## config.mk

```make
export PLATFORM = ihp-sg13g2
export DESIGN_NAME = serial_adder
export DESIGN_NICKNAME = d
export VERILOG_FILES = /design/src/rtl/serial_adder.sv
export SDC_FILE = /design/constraint.sdc
export NUM_CORES = 1
export LEC_CHECK = 0
export ABC_AREA = 1
export BUFFER_PORTS_ARGS = -buffer_cell sg13g2_buf_2
export CAP_MARGIN = 20
export CORE_MARGIN = 17
export CORE_UTILIZATION = 45
export DETAILED_ROUTE_END_ITERATION = 10
export PLACE_DENSITY_LB_ADDON = 0.25
export SETUP_SLACK_MARGIN = 0.1
export SYNTH_ARGS = -nofsm -noshare
export SYNTH_HDL_FRONTEND = slang
export SYNTH_SLANG_ARGS = --single-unit
```

## constraint.sdc

```tcl
create_clock -name clk -period 1.1 [get_ports clk]
set_clock_uncertainty 0.05 [all_clocks]
set_input_delay 0.11 -clock clk [delete_from_list [all_inputs] [get_ports clk]]
set_output_delay 0.11 -clock clk [all_outputs]
set_load 0.02 [all_outputs]
```

## src/rtl/serial_adder.sv

```systemverilog
// rtl/serial_adder.sv - multi-cycle digit-serial adder/subtractor with start/busy/done handshake
//
// Purpose: adds or subtracts two WIDTH-bit operands by reusing one DIGIT-bit
// ripple slice over WIDTH/DIGIT cycles, least significant digit first.
//
// Ports:
//   clk       - clock, all state changes on the rising edge
//   reset     - synchronous active-high reset
//   start     - request, sampled only while idle
//   a, b      - operands, captured on the accepted start
//   carryIn   - carry-in (add) / borrow-in (subtract)
//   sub       - 0 = add, 1 = subtract
//   sum       - registered result, held until the next result is written
//   carryOut  - carry-out (add) / borrow-out (subtract)
//   overflow  - two's-complement signed overflow
//   busy      - high while digits are being processed
//   done      - one-cycle pulse when results are newly valid

module serial_adder #(
    parameter int WIDTH = 8,
    parameter int DIGIT = 1
) (
    input  logic             clk,
    input  logic             reset,
    input  logic             start,
    input  logic [WIDTH-1:0] a,
    input  logic [WIDTH-1:0] b,
    input  logic             carryIn,
    input  logic             sub,
    output logic [WIDTH-1:0] sum,
    output logic             carryOut,
    output logic             overflow,
    output logic             busy,
    output logic             done
);

    localparam int NDIG = WIDTH / DIGIT;
    localparam int CW   = (NDIG > 1) ? $clog2(NDIG) : 1;
    localparam logic [CW-1:0] LAST_DIGIT = CW'(NDIG - 1);

    typedef enum logic [1:0] {
        S_IDLE,
        S_RUN,
        S_DONE
    } state_t;

    state_t           r_state;
    state_t           w_next_state;

    logic [WIDTH-1:0] r_a;
    logic [WIDTH-1:0] r_b;
    logic [WIDTH-1:0] r_res;
    logic             r_carry;
    logic             r_sub;
    logic [CW-1:0]    r_cnt;
    logic [WIDTH-1:0] r_sum;
    logic             r_carry_out;
    logic             r_overflow;

    logic [DIGIT:0]   w_slice;
    logic             w_msb_cin;
    logic             w_last;
    logic [WIDTH-1:0] w_digit_ext;
    logic [WIDTH-1:0] w_res_next;

    // One DIGIT-bit slice; the operand registers shift right so the active
    // digit always sits in the low bits.
    assign w_slice = {1'b0, r_a[DIGIT-1:0]} + {1'b0, r_b[DIGIT-1:0]}
                   + {{DIGIT{1'b0}}, r_carry};

    // Carry into the top bit of the current digit, recovered from the sum bit.
    // On the last digit this is the carry into bit WIDTH-1.
    assign w_msb_cin = w_slice[DIGIT-1] ^ r_a[DIGIT-1] ^ r_b[DIGIT-1];

    assign w_last = (r_cnt == LAST_DIGIT);

    // New digit enters at the top; after NDIG shifts the result is aligned.
    assign w_digit_ext = WIDTH'(w_slice[DIGIT-1:0]);
    assign w_res_next  = (r_res >> DIGIT) | (w_digit_ext << (WIDTH - DIGIT));

    always_ff @(posedge clk) begin
        if (reset) begin
            r_state <= S_IDLE;
        end else begin
            r_state <= w_next_state;
        end
    end

    always_comb begin
        w_next_state = r_state;
        case (r_state)
            S_IDLE: begin
                if (start) begin
                    w_next_state = S_RUN;
                end
            end
            S_RUN: begin
                if (w_last) begin
                    w_next_state = S_DONE;
                end
            end
            S_DONE:  w_next_state = S_IDLE;
            default: w_next_state = S_IDLE;
        endcase
    end

    always_ff @(posedge clk) begin
        if (reset) begin
            r_a         <= '0;
            r_b         <= '0;
            r_res       <= '0;
            r_carry     <= 1'b0;
            r_sub       <= 1'b0;
            r_cnt       <= '0;
            r_sum       <= '0;
            r_carry_out <= 1'b0;
            r_overflow  <= 1'b0;
        end else begin
            case (r_state)
                S_IDLE: begin
                    if (start) begin
                        // a - b - borrow == a + ~b + (1 - borrow)
                        r_a     <= a;
                        r_b     <= sub ? ~b : b;
                        r_carry <= carryIn ^ sub;
                        r_sub   <= sub;
                        r_cnt   <= '0;
                    end
                end
                S_RUN: begin
                    r_a     <= r_a >> DIGIT;
                    r_b     <= r_b >> DIGIT;
                    r_carry <= w_slice[DIGIT];
                    r_res   <= w_res_next;
                    r_cnt   <= r_cnt + CW'(1);
                    if (w_last) begin
                        r_sum       <= w_res_next;
                        r_carry_out <= w_slice[DIGIT] ^ r_sub;
                        r_overflow  <= w_msb_cin ^ w_slice[DIGIT];
                    end
                end
                default: begin
                end
            endcase
        end
    end

    assign sum      = r_sum;
    assign carryOut = r_carry_out;
    assign overflow = r_overflow;
    assign busy     = (r_state == S_RUN);
    assign done     = (r_state == S_DONE);

endmodule

```

==> out/results.tsv, run 1 <==
metric	value	unit
status	finished clean	
grt_max_degree	9	
cts.sinks	40	
drc	0	
power.switching	488.3	µW
max_freq	1021	MHz
nNetsFinal	342	
fillers	401	
via_per_inst	4.994	
htree_levels	3	
fin_crit	0.9793	ns
wl_per_cell	18.12	µm
cts_tree	built	
ys_seq_elements	40	
max-clock-path-buffers	2	
dpl.cell_count	304	
grt_antenna_before_repair	0	
worst_path_max_delay_cell	dfrbpq_2	
vias	1593	
finalNonFillerCells	319	
syn_area	0.003522	mm²
max_cap_viol_count	0	
worstPathCellList	inv_4 > nor2_2 > inv_2 > nand2_2 > buf_8 > inv_1 > a22oi_1 > nor2_1	
num_io_pins	33	
drive_gt1_share	19.44	%
tns	0	ns
holdWs	0.04766	ns
globalplace.congestion	0.4874	
synth_cell_types	20	
initial_core_util	48.21	%
area_delta_synth_final	25.76	%
crit_arrival	1.03	ns
num_antenna_cells	0	
synthCells	223	
clk_pin_slew_worst_paths	0.04	ns
internal_power	2.477	mW
setup.worst_path.start_class	flip-flop	
avgSynthCellArea	15.79	µm²
max-slew-margin-rel	92.70	%
drt_iter0_drc	81	
grt_pass1_wl	9115	µm
rows	22	
dieArea	0.01500	mm²
path_depth	8	
ir_worst_vdd	8.084	mV
max_stage_delay	0.21	ns
grt_use_total	5.421	%
drv_slew	0	
register_area	0.001963	mm²
port_buffers	32	
crit_buf_inv	4	
path_max_fanout	8	
cts_buffers	9	
wl	5779	µm
fp.dieW	122.5	µm
grt_pass1_vias	1579	
min_path_cells	3	
p_seq_share	70.8	%
seq_area_frac_synth	55.64	%
p_leak	200.2	nW
drv_fanout	0	
dr.pass1.iters	4	
reg2reg_depth	8	
num_tap_cells	0	
clockRootBuffer	buf_4	
fin_crit_sh	89.03	%
critPathCaptureType	flip-flop	
worstPathRequired	1.15	ns
path_delay_family	buffers and inverters	
clk_latency	0.23	ns
setup_violations	0	
crit_type	reg -> reg	
hpwl	4415	µm
min_path_type	in -> reg	
dieHeight	122.5	µm
pwr-share-comb	9.0	%
clockPowerShare	20.2	%
grt_remaining_overflow	0	
p_per_area	669.5	mW/mm²
ant_nets	0	
ys_warn_count	1	
rsz0062_at_grt	yes	
worst-slew-pin-transition	0.1830	ns
final-hold-violation-count	0	
p_sw_share	16.47	%
multi_input_area	0.001306	mm²
core-area	0.007305	mm²
==> worst register-to-register path: cells and delay by family, from the launching register on <==
kind            cells  stage delay [ns]
buf+inv             4             0.27
flops               1             0.21
compound gates      1             0.06
simple gates        3             0.27
==> state kept, by name, summed over array words and instances (netlist names) <==
name      count
r_state       2
r_cnt         3
sum           8
r_carry       1
r_a           8
r_res         7
carryOut      1
r_b           8
overflow      1
r_sub         1
==> cell usage in the layout (no fill, tap or decap), drive strengths merged <==
| master | synthesis | routed |
|---|---|---|
| buf | 11 | 66 |
| o21ai | 43 | 43 |
| tiehi | 1 | 40 |
| dfrbpq | 40 | 40 |
| a21oi | 34 | 34 |
| nand2 | 31 | 31 |
| inv | 28 | 28 |
| nor2 | 11 | 11 |
| xnor2 | 8 | 8 |
| nor2b | 7 | 7 |
| nor3 | 3 | 3 |
| nand3 | 3 | 3 |
| xor2 | 2 | 2 |
| dlygate4sd3 | 0 | 2 |
| a22oi | 1 | 1 |
==> worst paths after layout <==
check / startpoint / endpoint / slack (ns)
max: r_state[0] / r_a[7] / 0.12
min reg2reg: r_res[2] / sum[1] / 0.24
min: a[7] / r_a[7] / 0.05
max reg2reg: r_state[0] / r_a[7] / 0.12
==> metal layers <==
layer	wire length, µm	track usage (%)
Metal5	0	0
Metal3	2479	9.177
Metal4	132	0
Metal2	3166	12.96
==> power groups by stage <==
stage	clock network, mW	logic, mW	registers, mW
after floorplan	0	0.171	2.11
after global placement	0	0.238	2.12
after detailed placement	0	0.242	2.12
after CTS	0.615	0.249	2.10
after global routing	0.671	0.304	2.10
final	0.599	0.268	2.10
==> kinds of logic after synthesis <==
family | share of synthesized area, %
compound gates | 20.14
xor+xnor | 4.122
buf+inv | 7.470
flops | 55.64
other cells | 0.2061
simple gates | 12.42
==> per-stage QoR <==
step           power [mW]  worst slack (ns)  utilization [%]  area (µm²)
6_report            2.965            0.1207            60.63        4429
5_1_grt             3.078           0.03587            60.63        4429
4_1_cts             2.960            0.1015            59.19        4324
3_5_place_dp        2.360           0.05654            56.81        4150
3_3_place_gp        2.355            0.1069            56.81        4150
2_1_floorplan       2.280            0.1998                -        3805
==> final cells by class <==
type,count,share of cell area (%)
multi-input combinational,143,29.50
timing repair buffer,59,13.07
inverter,28,3.605
clock buffer,9,2.950
sequential,40,44.33
tie,40,6.555
==> Yosys cell counts <==
cell type	n	area (µm²)
a21oi_1	34	308.4
a22oi_1	1	10.85
buf_1	4	29.03
buf_2	5	45.36
buf_4	2	29.03
dfrbpq_1	40	1960
inv_1	26	141.5
inv_2	1	7.258
inv_4	1	10.89
nand2_1	29	210.5
nand2_2	2	21.77
nand3_1	3	27.22
nor2_1	9	65.32
nor2_2	2	21.77
nor2b_1	7	63.50
nor3_1	3	27.22
o21ai_1	43	390.1
tiehi	1	7.258
xnor2_1	8	116.1
xor2_1	2	29.03
==> what timing repair did <==
action | 4_1_cts | 5_1_grt
endpoints found under the setup margin | 15 | 29
hold endpoints to repair | 2 | 1
setup buffers | 0 | 4
pin swaps | 0 | 2
resized for setup | 6 | 13
hold buffers | 1 | 1
(Power assumes the default switching activity.)
==> run 2: changes to the inputs <==
--- a/config.mk
+++ b/config.mk
@@ -12,6 +12,7 @@
 export CORE_UTILIZATION = 45
 export DETAILED_ROUTE_END_ITERATION = 10
 export PLACE_DENSITY_LB_ADDON = 0.25
+export RECOVER_POWER = 25
 export SETUP_SLACK_MARGIN = 0.1
 export SYNTH_ARGS = -nofsm -noshare
 export SYNTH_HDL_FRONTEND = slang
==> out/results.tsv, run 2 (synthesis results as in run 1) <==
metric	value	unit
cts_buffers	9	
grt_pass1_vias	1579	
cts.sinks	40	
rsz0062_at_grt	yes	
fin_util	60.38	%
worstPathRequired	1.15	ns
worst-slew-pin-transition	0.1831	ns
vias	1584	
dr_wl_metal3	2457	µm
fin_crit_sh	89.24	%
core-area	0.007305	mm²
startpoint	r_state[0]	
r2r-start	r_state[0]	
max-slew-margin-rel	92.70	%
drv_slew	0	
wl_per_cell	18.06	µm
via_per_inst	4.966	
htree_levels	3	
reg2reg_depth	8	
multi_input_area	0.001306	mm²
final-hold-violation-count	0	
wl	5760	µm
max-clock-path-buffers	2	
reg2reg_to	r_a[7]	
grt_use_total	5.421	%
grt_max_degree	9	
ir_worst_vdd	8.083	mV
final_common_cell	o21ai_1	
fillers	407	
grt_remaining_overflow	0	
crit_type	reg -> reg	
globalplace.congestion	0.4874	
rows	22	
critPathCaptureType	flip-flop	
drt_iter0_drc	80	
max_freq	1019	MHz
tns	0	ns
ant_nets	0	
wl_metal4	128	µm
hpwl	4415	µm
drive_gt1_share	16.30	%
fin_crit	0.9817	ns
num_tap_cells	0	
dieArea	0.01500	mm²
reg2reg_slack	0.12	ns
register_area	0.001963	mm²
crit_arrival	1.04	ns
setup_violations	0	
max_cap_viol_count	0	
clk_pin_slew_worst_paths	0.04	ns
num_antenna_cells	0	
area_delta_synth_final	25.24	%
crit_end	r_a[7]	
grt_antenna_before_repair	0	
grt_pass1_wl	9115	µm
clockRootBuffer	buf_4	
clk_latency	0.23	ns
port_buffers	32	
num_io_pins	33	
path_max_fanout	8	
nNetsFinal	342	
dr.pass1.iters	4	
p_leak	200.1	nW
cts_tree	built	
drv_fanout	0	
min_path_type	in -> reg	
status	finished clean	
dieHeight	122.5	µm
drc	0	
fp.dieW	122.5	µm
setup.worst_path.start_class	flip-flop	
final_cell_mix	o21ai_1 (43), tiehi (40), dfrbpq_1 (38), a21oi_1 (34), buf_2 (27)	
initial_core_util	48.21	%
p_per_area	672.0	mW/mm²
metal2Wirelength	3174	µm
run 2: worst min-delay path by stage:
stage	slack, ns	end	depth (start not counted)	start
finish	0.05	r_a[7]	3	a[7]
global route	0.05	r_a[7]	3	a[7]
CTS	0.008	r_state[1]	2	reset
detailed placement	0.23	r_a[7]	2	reset
global placement	0.22	r_a[7]	2	reset
floorplan	0.12	r_a[7]	1	reset
run 2: through the flow:
stage          instances  area [µm²]  total power [mW]  hold slack, ns  setup WS, ns
3_5_place_dp         304        4150             2.360          0.2259       0.05654
3_3_place_gp         304        4150             2.355          0.2190        0.1069
6_report             319        4411             2.964         0.04768        0.1183
4_1_cts              314        4324             2.960        0.007786        0.1015
5_1_grt              319        4411             3.078         0.04517       0.03587
2_1_floorplan        262        3805             2.280          0.1159        0.1998
run 2: cell type report:
cell class / instances / share of cell area [%]
Clock buffer: 9 / 2.962
Inverter: 28 / 3.620
Multi-Input combinational cell: 143 / 29.62
Sequential cell: 40 / 44.51
Tie cell: 40 / 6.582
Timing Repair Buffer: 59 / 12.71
run 2: per-layer routing:
layer   part of all wire (%)  global-route usage (%)
Metal5                     0                       0
Metal4                   2.2                       0
Metal3                    43                   9.177
Metal2                    55                   12.96
run 2: power breakdown:
group | internal, mW | switching (mW)
clock | 0.299 | 0.299
sequential | 2.06 | 0.0345
combinational | 0.114 | 0.154
total | 2.48 | 0.487
run 2: repair_timing:
item / in CTS / in global routing
setup buffers: 0 / 4
endpoints found under the setup margin: 15 / 29
hold endpoints to repair: 2 / 1
hold buffers: 1 / 1
gates resized for setup: 6 / 13
cloned: 0 / 0
pin swaps: 0 / 2
run 2: critical path: stages, from the launching register on:
cell and delay, ns:
dfrbpq_2 0.21, inv_4 0.03, nor2_2 0.05, inv_2 0.06
nand2_2 0.16, buf_8 0.13, inv_1 0.05, a22oi_1 0.06
nor2_1 0.06
==> run 3: changes to the inputs <==
--- a/config.mk
+++ b/config.mk
@@ -9,7 +9,7 @@
 export BUFFER_PORTS_ARGS = -buffer_cell sg13g2_buf_2
 export CAP_MARGIN = 20
 export CORE_MARGIN = 17
-export CORE_UTILIZATION = 45
+export CORE_UTILIZATION = 40
 export DETAILED_ROUTE_END_ITERATION = 10
 export PLACE_DENSITY_LB_ADDON = 0.25
 export RECOVER_POWER = 25
==> out/results.tsv, run 3 (synthesis results as in run 1) <==
metric	value	unit
reg2reg_depth	8	
clockRootBuffer	buf_4	
p_seq_share	69.7	%
max_stage_delay	0.21	ns
clk_latency	0.23	ns
num_tap_cells	0	
tns	0	ns
num_io_pins	33	
pwr-share-comb	9.7	%
reg2reg_slack	0.11	ns
multi_input_area	0.001314	mm²
vias	1617	
final-hold-violation-count	0	
p_leak	261.7	nW
holdPathEnd	r_a[7]	
port_buffers	32	
p_per_area	664.6	mW/mm²
area_delta_synth_final	28.49	%
dr_wl_metal3	2539	µm
finalNonFillerCells	325	
reg2reg_to	r_cnt[2]	
dr.pass1.iters	4	
setup_violations	0	
nNetsFinal	348	
drv_slew	0	
wl_metal4	24	µm
grt_pass1_vias	1652	
wl	5753	µm
worstHoldStart	a[7]	
grt_use_total	5.181	%
globalplace.congestion	0.4847	
p_sw_share	16.97	%
cts_tree	built	
cts.sinks	40	
fin_crit_sh	90.24	%
htree_levels	3	
r2r-start	r_state[0]	
path_max_fanout	7	
crit_arrival	1.04	ns
fin_crit	0.9927	ns
core-area	0.008448	mm²
hpwl	4331	µm
max-clock-path-buffers	2	
metal2Wirelength	3189	µm
dpl.cell_count	306	
path_delay_family	buffers and inverters	
min_path_type	in -> reg	
register_area	0.001963	mm²
clockPowerShare	20.6	%
grt_max_degree	9	
ant_nets	0	
final_cell_mix	o21ai_1 (43), tiehi (40), dfrbpq_1 (38), a21oi_1 (32), buf_2 (29)	
wl_per_cell	17.70	µm
max-slew-margin-rel	92.65	%
worst_path_max_delay_cell	dfrbpq_2	
dieHeight	127.8	µm
num_antenna_cells	0	
ir_worst_vdd	9.825	mV
power.switching	510.2	µW
final_common_cell	o21ai_1	
drc	0	
grt_remaining_overflow	0	
internal_power	2.497	mW
initial_core_util	41.69	%
crit_path_frequent_cell	buf_2	
dieArea	0.01634	mm²
fin_util	53.57	%
max_cap_viol_count	0	
total_power	3.007	mW
crit_buf_inv	4	
route.top_layer_used	Metal4	
status	finished clean	
rsz0062_at_grt	yes	
grt_antenna_before_repair	0	
cts_buffers	9	
worst-slew-pin-transition	0.1843	ns
grt_pass1_wl	9158	µm
crit_type	reg -> reg	
clk_pin_slew_worst_paths	0.04	ns
min_path_cells	3	
drv_fanout	0	
setup.worst_path.start_class	flip-flop	
worstPathRequired	1.15	ns
max_freq	1007	MHz
via_per_inst	4.975	
fillers	515	
rows	24	
drive_gt1_share	18.15	%
fp.dieW	127.8	µm
worstPathCellList	inv_4 > nor2_2 > buf_2 > inv_2 > nand2_2 > buf_2 > a21oi_1 > nor3_1	
drt_iter0_drc	38	
critPathCaptureType	flip-flop	
run 3: cell types whose count changed in the layout (fill, tap and decap cells not counted):
cell           previous run  this run
buf_2                    27        29
a21oi_1                  34        32
buf_1                    26        27
nand2_1                  26        27
a21oi_2                   0         2
dlygate4sd3_1             2         1
buf_16                    0         1
buf_4                     9        11
nand2_2                   5         4
buf_8                     4         5
run 3: final cells by class:
type                            instances  area share, %
Tie cell                               40          6.415
Timing Repair Buffer                   65          14.76
Inverter                               28          3.528
Clock buffer                            9          2.887
Multi-Input combinational cell        143          29.03
Sequential cell                        40          43.38
run 3: power groups by stage:
stage | clock [mW] | sequential (mW) | combinational, mW
after global routing | 0.704 | 2.10 | 0.327
after detailed placement | 0 | 2.12 | 0.239
after CTS | 0.643 | 2.10 | 0.260
final | 0.620 | 2.10 | 0.291
after global placement | 0 | 2.12 | 0.237
after floorplan | 0 | 2.11 | 0.171
run 3: worst max path at each step:
stage | slack, ns | cells past startpoint | from | to
after floorplan | 0.20 | 6 | r_state[0] | r_carry
after global placement | 0.09 | 6 | r_state[0] | r_res[1]
after detailed placement | 0.06 | 6 | r_state[0] | r_res[6]
after CTS | 0.09 | 5 | r_state[0] | busy
after global routing | 0.04 | 8 | r_state[0] | sum[2]
final | 0.11 | 8 | r_state[0] | r_cnt[2]
run 3: per-stage QoR:
step	hold slack [ns]	cell area [µm²]	setup WS [ns]
2_1_floorplan	0.1159	3805	0.1998
3_3_place_gp	0.2234	4166	0.09105
3_5_place_dp	0.2239	4166	0.05750
4_1_cts	0.03056	4400	0.08698
5_1_grt	0.02058	4525	0.04359
6_report	0.03745	4525	0.1073
run 3: what timing repair did:
item                                   in CTS  in global routing
hold buffers                                1                  0
setup buffers                               4                  5
setup endpoints to repair                  23                 30
pin swaps                                   2                  3
gates resized for setup                    13                 19
endpoints found under the hold margin       2                  0
run 3: worst min-delay path, stage by stage:
cell and delay [ns]:
buf_2 0.06, a22oi_1 0.08, nor2_1 0.04
run 3: metal layers:
| metal | vias up | track usage, % |
|---|---|---|
| Metal1 | 927 | - |
| Metal2 | 684 | 12.88 |
| Metal3 | 6 | 8.356 |
| Metal4 | 0 | 0 |
| Metal5 | - | 0 |
